<file path="config.mk">
export PLATFORM = asap7
export DESIGN_NAME = keypad_word_ctrl
export DESIGN_NICKNAME = d
export VERILOG_FILES = /design/src/rtl/kw_pkg.sv /design/src/rtl/key_debounce.sv /design/src/rtl/keypad_word_ctrl.sv
export SDC_FILE = /design/constraint.sdc
export NUM_CORES = 1
export LEC_CHECK = 0
export BUFFER_PORTS_ARGS = -buffer_cell BUFx2_ASAP7_75t_R
export CAP_MARGIN = 10
export CORE_MARGIN = 1.2
export CORE_UTILIZATION = 26
export CORNER = BC
export DETAILED_ROUTE_END_ITERATION = 8
export GPL_ROUTABILITY_DRIVEN = 0
export SLEW_MARGIN = 5
export SYNTH_ARGS = -nofsm -noshare
export SYNTH_HDL_FRONTEND = slang
export SYNTH_SLANG_ARGS = --single-unit
</file>
<file path="constraint.sdc">
# times in ps, capacitances in fF
create_clock -name clk -period 260 [get_ports clk]
set_clock_uncertainty 5 [all_clocks]
set_input_delay 0 -clock clk [delete_from_list [all_inputs] [get_ports clk]]
set_output_delay 0 -clock clk [all_outputs]
set_load 2 [all_outputs]
</file>
<file path="src/rtl/kw_pkg.sv">
// Shared definitions for the keypad word controller: FSM states, key kinds
// and word geometry.
package kw_pkg;

    localparam int unsigned CHAR_W  = 4;
    localparam int unsigned MAX_LEN = 7;

    typedef enum logic [1:0] {
        ST_IDLE     = 2'd0,
        ST_DEBOUNCE = 2'd1,
        ST_HELD     = 2'd2,
        ST_COMMIT   = 2'd3
    } kw_state_t;

    typedef enum logic {
        KIND_DIGIT = 1'b0,
        KIND_STAR  = 1'b1
    } kw_kind_t;

endpackage

</file>
<file path="src/rtl/key_debounce.sv">
// Stability counter: pulses 'stable' on the DEB_CYCLES-th consecutive cycle
// in which the sampled inputs still match the latched key.
module key_debounce #(
    parameter int unsigned DEB_CYCLES = 4
) (
    input  logic clk,
    input  logic reset,
    input  logic sample,
    input  logic match,
    output logic stable
);

    logic [3:0] cnt;

    assign stable = sample && match && (cnt == 4'(DEB_CYCLES - 1));

    always_ff @(posedge clk or negedge reset) begin
        if (!reset) begin
            cnt <= '0;
        end else if (!sample || !match || stable) begin
            cnt <= '0;
        end else begin
            cnt <= cnt + 4'd1;
        end
    end

endmodule

</file>
<file path="src/rtl/keypad_word_ctrl.sv">
// Debounced keypad entry: collects up to MAX_LEN digit characters and offers
// the word on a valid/ready handshake when the star key is pressed.
module keypad_word_ctrl
    import kw_pkg::*;
#(
    parameter int unsigned DEB_CYCLES = 4,
    parameter int unsigned MAX_LEN    = 7
) (
    input  logic        clk,
    input  logic        reset,
    input  logic        key_pressed,
    input  logic [3:0]  key_code,
    input  logic        star_pressed,
    input  logic        word_ready,
    output logic        word_valid,
    output logic [27:0] word_data,
    output logic [2:0]  word_len,
    output logic        char_pulse,
    output logic        overflow
);

    kw_state_t  state;
    kw_kind_t   kind;
    logic [3:0] code;
    logic       match;
    logic       stable;
    logic       full;

    // A digit candidate is lost if star joins in, since star has priority.
    assign match = (kind == KIND_STAR) ? star_pressed
                 : (key_pressed && !star_pressed && (key_code == code));
    assign full       = (word_len == 3'(MAX_LEN));
    assign word_valid = (state == ST_COMMIT);

    key_debounce #(
        .DEB_CYCLES(DEB_CYCLES)
    ) u_debounce (
        .clk   (clk),
        .reset (reset),
        .sample(state == ST_DEBOUNCE),
        .match (match),
        .stable(stable)
    );

    always_ff @(posedge clk or negedge reset) begin
        if (!reset) begin
            state      <= ST_IDLE;
            kind       <= KIND_DIGIT;
            code       <= '0;
            word_data  <= '0;
            word_len   <= '0;
            char_pulse <= 1'b0;
            overflow   <= 1'b0;
        end else begin
            char_pulse <= 1'b0;
            overflow   <= 1'b0;
            case (state)
                ST_IDLE: begin
                    if (star_pressed) begin
                        state <= ST_DEBOUNCE;
                        kind  <= KIND_STAR;
                    end else if (key_pressed) begin
                        state <= ST_DEBOUNCE;
                        kind  <= KIND_DIGIT;
                        code  <= key_code;
                    end
                end
                ST_DEBOUNCE: begin
                    if (!match) begin
                        state <= ST_IDLE;
                    end else if (stable) begin
                        if (kind == KIND_STAR) begin
                            state <= (word_len != '0) ? ST_COMMIT : ST_HELD;
                        end else begin
                            state <= ST_HELD;
                            if (full) begin
                                overflow <= 1'b1;
                            end else begin
                                word_data[{word_len, 2'b00} +: CHAR_W] <= code;
                                word_len   <= word_len + 3'd1;
                                char_pulse <= 1'b1;
                            end
                        end
                    end
                end
                ST_HELD: begin
                    if (!key_pressed && !star_pressed) begin
                        state <= ST_IDLE;
                    end
                end
                ST_COMMIT: begin
                    if (word_ready) begin
                        state     <= ST_HELD;
                        word_len  <= '0;
                        word_data <= '0;
                    end
                end
                default: state <= ST_IDLE;
            endcase
        end
    end

endmodule

</file>
-- Word-level counts from Yosys, hierarchy flattened
Index checks and enable logic that the tools add are counted.
Widths: inputs -> output; s select.
- flip-flop bits (word level): 44
- bits of input ports: 9
- output and inout port bits: 34
- logic and storage cells: 83
- add/sub/neg operators: 3
- equal/unequal tests: 14
- shift operators: 2
- multiplexer cells: 36
- bitwise operators: 1
- reductions and logical operators: 19
- operators by type and width (cell ; number):
    $mux 28 ; 5
    $pmux 28 s2 ; 1
    $bwmux 28 ; 1
    $shift 4x7->28 const A ; 1
    $shiftx 4x7->28 ; 1
    $mux 1 ; 15
    $mux 3 ; 5
    $mux 2 ; 6
    $ne 2x2->1 const B ; 6
    $pmux 2 s4 ; 1
    $neg 5->7 ; 1
    $ne 3x3->1 const B ; 2
    $pmux 3 s2 ; 1
    $reduce_and 6->1 ; 1
    $logic_and 1x1->1 ; 5
    $add 4x1->4 const B ; 1
    $eq 2x2->1 const B ; 2
    $eq 4x2->1 const B ; 1
    $eq 4x4->1 ; 1
    $logic_not 1->1 ; 4
    $mux 4 ; 1
    $reduce_and 4->1 ; 1
    $reduce_bool 2->1 ; 2
    $add 3x1->3 const B ; 1
    8 further kinds ; 9

-- Depth between registers and ports, before layout
Gate-level depths: netlist (run 1).
- depth in word-level cells: 9
- mapped depth: 7
- gate-level depth less buffers: 6

-- Hierarchy
A second synthesis (run 1) with hierarchy kept.
- cells, all modules: 203
- area total of the unflattened synthesis: 32.630 µm²
- by module, submodules not included (module ; times used ; cells an instance ; area an instance (µm²) ; sequential area each (µm²)):
    keypad_word_ctrl ; 1 ; 186 ; 29.831 ; 15.163
    key_debounce ; 1 ; 17 ; 2.799 ; 1.516

-- Worst setup path after synthesis (run 1)
No wires, ideal clock.
- path kind: reg-to-reg
- from: register code[1]
- to: register word_data[13]
- library setup time: 15.7 ps
- arrival time: 188.4 ps
- data required time: 239.3 ps
- path slack: 50.9 ps
- stages on the path, launching flop included: 6
- path buffers: 0
- clock period less this slack: 209.1 ps
- cells stage by stage: DFFASRHQNx1 XNOR2x2 OR4x2 OR3x2 OR4x2 OAI22x1
- longest elaborated chain between the ends: 7
- elaborated cells on any way between the ends: 15
- those cells by class: eq/ne: 3; shift: 1; mux: 7; reduce/logical: 4
- ends and longest elaborated chain (what ; RTL line ; text):
    from (decl) ; keypad_word_ctrl.sv:24 ; logic [3:0] code;
    from (signal assigned) ; keypad_word_ctrl.sv:65 ; code <= key_code;
    $shiftx 4x7->28 / $eq 4x4->1 (equally long branches) ; keypad_word_ctrl.sv:79, keypad_word_ctrl.sv:31 ;
    $bwmux 28 / $logic_and 1x1->1 (equally long branches) ; keypad_word_ctrl.sv:79, keypad_word_ctrl.sv:31 ;
    $mux 28 / $mux 1 (equally long branches) ; keypad_word_ctrl.sv:76, keypad_word_ctrl.sv:30 ;
    $mux 28 / $logic_and 1x1->1 (equally long branches) ; keypad_word_ctrl.sv:72, key_debounce.sv:15 ;
    $mux 28 / $logic_and 1x1->1 (equally long branches) ; keypad_word_ctrl.sv:71, key_debounce.sv:15 ;
    $mux 28 / $ne 2x2->1 (equally long branches) ; -- ;
    $pmux 28 s2 / $reduce_and 6->1 (equally long branches) ; -- ;
    to (signal, indexed assignment) ; keypad_word_ctrl.sv:79 ; word_data[{word_len, 2'b00} +: CHAR_W] <= code;
    to (decl) ; keypad_word_ctrl.sv:16 ; output logic [27:0] word_data,
Parallel ways exist; a longest one is shown, timed or not. The select of a mux whose other input is x is not followed.
A chain may end at the register's enable or synchronous reset.

-- Worst setup path in the final report (run 1)
- from: register code[3]
- to: register word_data[1]
The elaborated chain is that of the path after synthesis.

==> results of run 1 <==
-- worst register-to-register path, stage delays in order, from the launching register on --
cell and delay (ps):
DFFASRHQNx1 57, XOR2x2 30, AND4x1 24, AO21x1 34
AND4x1 42, AO32x1 25
-- per-layer routing --
metal	vias to the layer above	global-route usage, %
M7	-	0
M6	0	0
M5	0	0.791
M4	20	1.68
M3	167	9.09
M2	1388	11.6
M1	962	-
-- cell families (layout without fill, tap and decap cells) --
group                  after synthesis  count (layout)
AO/OA/AOI/OAI                       69              69
AND/OR/NAND/NOR                     48              48
buffers and inverters               54             120
flip-flops                          44              44
XOR/XNOR                            10              10
other                                1              44
-- path summary, 6_finish.rpt --
path,start,to,depth (start not counted),slack [ps]
hold / removal,reset,kind,3,-0.2
min in group clk,key_code[0],code[0],5,3
hold reg to reg,word_data[12],word_data[12],1,34
setup / recovery,code[3],word_data[1],5,29
max in group asynchronous,reset,word_data[4],3,222
setup reg to reg,code[3],word_data[1],5,29
-- cell type report --
class / count / share of cell area, %
Clock buffer: 6 / 1.70
Clock inverter: 1 / 0.200
Inverter: 45 / 4.70
Multi-Input combinational cell: 127 / 33.7
Sequential cell: 44 / 38.2
Tap cell: 84 / 5.61
Tie cell: 44 / 4.40
Timing Repair Buffer: 68 / 11.5
-- where the power goes --
part	internal, mW	switching, mW	total, mW	leakage (nW)
clock network	0.0747	0.0857	0.160	0.674
logic	0.176	0.173	0.350	14.3
registers	0.271	0.0660	0.337	4.60
total	0.522	0.325	0.847	19.5
-- state kept, by name, summed over array words and instances, names as in the netlist --
signal / flops
u_debounce.cnt: 4
overflow: 1
char_pulse: 1
state: 2
kind: 1
code: 4
word_data: 28
word_len: 3
-- cells in the mapped netlist, drive strengths merged, types with 2 or more instances --
cell type  instances  area share, %
INV               45            6.0
DFFASRHQN         44             48
AO21              24            6.1
AOI211            17            8.6
AND3              15            3.8
AO32               9            3.0
BUF                9            3.0
AND4               8            2.4
AND2               6            1.5
OAI22              6            2.5
XOR2               6            2.8
NAND2              5            1.3
OA211              5            1.7
NOR2               4            1.0
OR3                4            1.2
XNOR2              4            1.9
OA21               3           0.89
AOI21              2           0.68
OR4                2           0.68
OR5                2           0.68
-- per-stage QoR --
stage	area (um^2)	power, mW
3_3_place_gp	41.3	0.677
6_report	43.7	0.847
5_1_grt	43.7	0.880
3_5_place_dp	41.3	0.678
2_1_floorplan	36.4	0.599
4_1_cts	43.7	0.852
-- what timing repair did --
action / 4_1_cts / 5_1_grt
hold buffers: 21 / 0
endpoints found under the hold margin: 58 / 0
setup buffers: 0 / 0
==> flow_metrics.py, run 1 <==
metrics = {
    "flow_run": {
        "drv_cap": 0,
    },
    "cells_and_area": {
        "final_cells": 419,
        "nFillCells": 622,
        "utilization_pct": 33.7,
        "diodes": 0,
        "final_nets": 344,
        "layout_common_cells": "BUFx2 (63), DFFASRHQNx1 (44), TIEHIx1 (44), INVx1 (42), AO21x1 (24)",
        "layout_commonest_cell": "BUFx2",
        "syn_to_final_growth_pct": 26.5,
        "multi_input_area_um2": 14.7,
        "layout-drive-gt1-share_pct": 31.9,
        "regArea_um2": 16.7,
    },
    "timing": {
        "worst_slew_pin_slew_ps": 142,
        "fin_crit_sh_pct": 88.8,
        "fin_crit_ps": 231,
        "whs_ps": -0.152,
        "rsz0062_at_grt": "no",
        "hold_viol_final": 1,
        "slew_viol_final": 0,
        "slew-limit-headroom_pct": 55.6,
        "final_critical_path_setup_slack_ps": 29.0,
        "max_freq_mhz": 4330,
        "setup_viol": 0,
        "setup_tns_ps": 0,
    },
    "power": {
        "vdd_ir_drop_max_v": 0.00452,
        "cellPowerDensity_nw_per_um2": 19400,
        "total_leakage_power_nw": 19.5,
    },
    "critical_path": {
        "critPathTopFamily": "simple AND/OR/NAND/NOR gates",
        "startpoint_type": "register",
        "cpMostUsedCell": "AND4x1",
        "worstPathArrival_ps": 256,
        "cp.required_ps": 285,
        "crit_slowest_cell": "DFFASRHQNx1",
        "cp-end-kind": "register",
        "cp_cell_sequence": "XOR2x2, AND4x1, AO21x1, AND4x1, AO32x1",
        "worst-path-max-fanout": 10,
        "slowest_delay_ps": 57,
        "path_buf_inv": 0,
        "critPathKind": "register to register",
    },
    "die": {
        "die_w_um": 13.9,
        "ioPinCount": 43,
        "die_y_um": 13.9,
        "start_util_pct": 26.6,
        "dieArea_um2": 194,
        "core_area_um2": 130,
        "rows": 42,
    },
    "route": {
        "m3_wirelength_um": 345,
        "drt_iter0_drc": 69,
        "drt-total-wl_um": 734,
        "wire_per_inst_um": 1.75,
        "vias_per_cell": 6.05,
        "top_layer_used": "M5",
        "wl_m4_um": 73,
        "vias": 2537,
        "wl_m2_um": 306,
        "ant_nets": 0,
        "drc": 0,
        "drt_first_pass_iters": 3,
    },
    "yosys": {
        "synth-main-ff-cell": "DFFASRHQNx1",
        "synth-seq-area-share_pct": 48.3,
        "yosys_register_bits": 44,
        "ys_types": 33,
        "syn_area_per_cell_um2": 0.153,
        "syn_area_um2": 34.5,
        "async_flop_share_pct": 100,
        "synth-xor-area-share_pct": 4.64,
        "synthAdderAreaFrac_pct": 0,
        "ys_warn_count": 1,
        "netlist_instances": 226,
        "synth_comb_area_leader": "compound AO/OA/AOI/OAI gates",
        "synth_compound_area_share_pct": 24.7,
        "synthSimpleGateAreaFrac_pct": 13.3,
    },
    "placed_design": {
        "preCtsSetupSlack_ps": 34.5,
        "dp_hpwl_um": 564,
        "placedCellCount": 391,
        "port_buffers": 42,
    },
    "clock_network": {
        "h-tree-depth": 2,
        "cts_resized": 0,
        "clockRootBuffer": "BUFx4",
        "cts_buffer_depth": 2,
        "clock-sinks": 44,
        "clk_latency_ps": 44,
        "cts_tree": "built",
        "clkTransAtPathRegs_ps": 21,
        "cts_buffers": 5,
    },
    "global_routing": {
        "grt_pass1_wl_um": 1200,
        "grt_pass1_vias": 2369,
        "overflow": 0,
        "grt_use_total_pct": 4.75,
        "grt_start_max_net_pins": 45,
    },
    "run_status": {
        "status": "finished, violations left",
        "violations": "negative hold slack",
    },
    "worst_hold_path": {
        "worst_hold_path_type": "input port to async pin",
    },
}
Note: power is estimated with default switching activity, not from simulation.
==> inputs of run 2 (changes only) <==
==> constraint.sdc (replaced) <==
# times in ps, capacitances in fF
create_clock -name clk -period 260 [get_ports clk]
set_clock_uncertainty 5 [all_clocks]
set_input_delay 65 -clock clk [delete_from_list [all_inputs] [get_ports clk]]
set_output_delay 65 -clock clk [all_outputs]
set_load 2 [all_outputs]
==> run 2 against run 1 <==
Net effect: the flow now finishes without violations; critical path depth fell by 2; worst setup slack got worse by 13 ps; utilization fell by 0.86 points; count of clock-buffer cells in the layout up 2; power rose by 2.2%; die area stayed put; flip-flop and latch count unchanged.
==> flow_metrics.py, run 2 (synthesized netlist as in run 1, its figures left out) <==
metrics = {
    "run_status": {
        "status": "finished clean",
    },
    "global_routing": {
        "grt_pass1_vias": 2260,
        "overflow": 0,
        "grt_use_total_pct": 4.57,
        "grt_start_max_net_pins": 45,
        "grt_pass1_wl_um": 1140,
    },
    "clock_network": {
        "cts_resized": 0,
        "cts_buffer_depth": 2,
        "clk_latency_ps": 42,
        "h-tree-depth": 2,
        "clock-sinks": 44,
        "cts_tree": "built",
        "clkTransAtPathRegs_ps": 18,
        "post-cts-setup-buffers": 0,
        "cts_buffers": 5,
        "ctsHoldBuffers": 0,
        "clockRootBuffer": "BUFx4",
    },
    "die": {
        "core_area_um2": 130,
        "start_util_pct": 26.6,
        "die_w_um": 13.9,
        "rows": 42,
        "dieArea_um2": 194,
        "ioPinCount": 43,
        "die_y_um": 13.9,
    },
    "worst_hold_path": {
        "hold_depth": 2,
        "min_from": "key_code[0]",
        "worst_hold_path_type": "input port to register",
        "whs_endpoint": "code[0]",
    },
    "route": {
        "ant_nets": 0,
        "drc": 0,
        "vias_per_cell": 6.16,
        "drt-total-wl_um": 728,
        "drt_first_pass_iters": 3,
        "drt_iter0_drc": 75,
        "wire_per_inst_um": 1.82,
        "vias": 2464,
    },
    "cells_and_area": {
        "largest_reg_flops": 28,
        "final_cell_area_um2": 42.6,
        "reg_top3": "word_data x28, code x4, u_debounce.cnt x4",
        "final_nets": 324,
        "layout_common_cells": "DFFASRHQNx1 (44), TIEHIx1 (44), INVx1 (42), BUFx2 (42), AO21x1 (24)",
        "diodes": 0,
        "regMostFlops": "word_data",
        "final_cells": 400,
        "syn_to_final_growth_pct": 23.3,
        "layout-drive-gt1-share_pct": 27.8,
    },
    "timing": {
        "slew-limit-headroom_pct": 52.7,
        "hold_viol_final": 0,
        "setup_viol": 0,
        "fin_crit_ps": 244,
        "setup_tns_ps": 0,
        "fin_crit_sh_pct": 93.8,
        "max_freq_mhz": 4100,
        "rsz0062_at_grt": "no",
        "worst_slew_pin_slew_ps": 151,
        "slew_viol_final": 0,
    },
    "power": {
        "cellPowerDensity_nw_per_um2": 20300,
        "total_leakage_power_nw": 19.0,
        "vdd_ir_drop_max_v": 0.00402,
    },
    "critical_path": {
        "ff2ff_setup_slack_ps": 35,
        "r2r-end": "word_data[2]",
        "cp_cell_sequence": "NOR2x1, BUFx3, BUFx2",
        "startpoint_type": "register",
        "worst-path-max-fanout": 10,
        "reg2reg_from": "state[0]",
        "cp.required_ps": 190,
        "critPathKind": "register to primary output",
        "ff2ff_path_depth": 5,
        "worstPathArrival_ps": 174,
        "slowest_delay_ps": 65,
        "cp-end-kind": "primary output",
        "crit_slowest_cell": "DFFASRHQNx1",
    },
    "placed_design": {
        "dpl_cell_area_um2": 41.4,
        "dp_hpwl_um": 570,
        "port_buffers": 42,
        "placedCellCount": 392,
    },
    "flow_run": {
        "drv_cap": 0,
    },
}
-- run 2: changes by cell type in the layout (fill, tap and decap cells not counted), sizes merged --
cell and delta:
INV -1, BUF -18
-- run 2: layout make-up --
cell class | instances | area, um^2
well taps | 84 | 2.45
repair buffers | 48 | 3.59
tie cells | 44 | 1.92
clock buffers | 8 | 1.15
fillers | 627 | 87.2
flip-flops and latches | 44 | 16.7
inverters | 45 | 2.06
multi-input cells | 127 | 14.7
-- run 2: worst max-delay path: cells and delay by family, from the launching register on --
kind / cells / cell delay, ps
simple gates: 1 / 20
buf+inv: 2 / 44
flops: 1 / 65
-- run 2: stage by stage --
stage	hold WS (ps)	utilization, %	worst slack [ps]	power, mW
floorplan	32.3	-	41.2	0.599
global placement	34.3	31.9	22.3	0.675
detailed placement	34.9	31.9	20.7	0.678
CTS	33.5	32.8	16.6	0.873
global route	32.5	32.8	10.2	0.900
finish	33.8	32.8	16.2	0.865
-- run 2: power by group --
group          internal, mW  leakage (nW)  switching [mW]
sequential            0.271          4.60          0.0713
combinational         0.162          13.4           0.164
clock                 0.115         0.989          0.0823
-- run 2: worst max-delay path by stage --
stage,endpoint,from,depth (start not counted),slack (ps)
after floorplan,word_data[13],key_code[1],5,41
after global placement,word_data[15],key_code[1],6,22
after detailed placement,word_data[15],key_code[1],6,21
after CTS,word_valid,state[1],3,17
after global routing,word_valid,state[1],3,10
final,word_valid,state[1],3,16
-- run 2: metal layers --
layer  vias to the layer above  wire [um]  global-route usage (%)  share of wire, %
M6                           0          0                       0                 0
M1                         923          -                       -                 -
M5                           0         12                   0.833               1.6
M7                           -          0                       0                 0
M4                          25         59                    1.63               8.1
M3                         133        336                    8.48                46
M2                        1383        319                    11.4                44
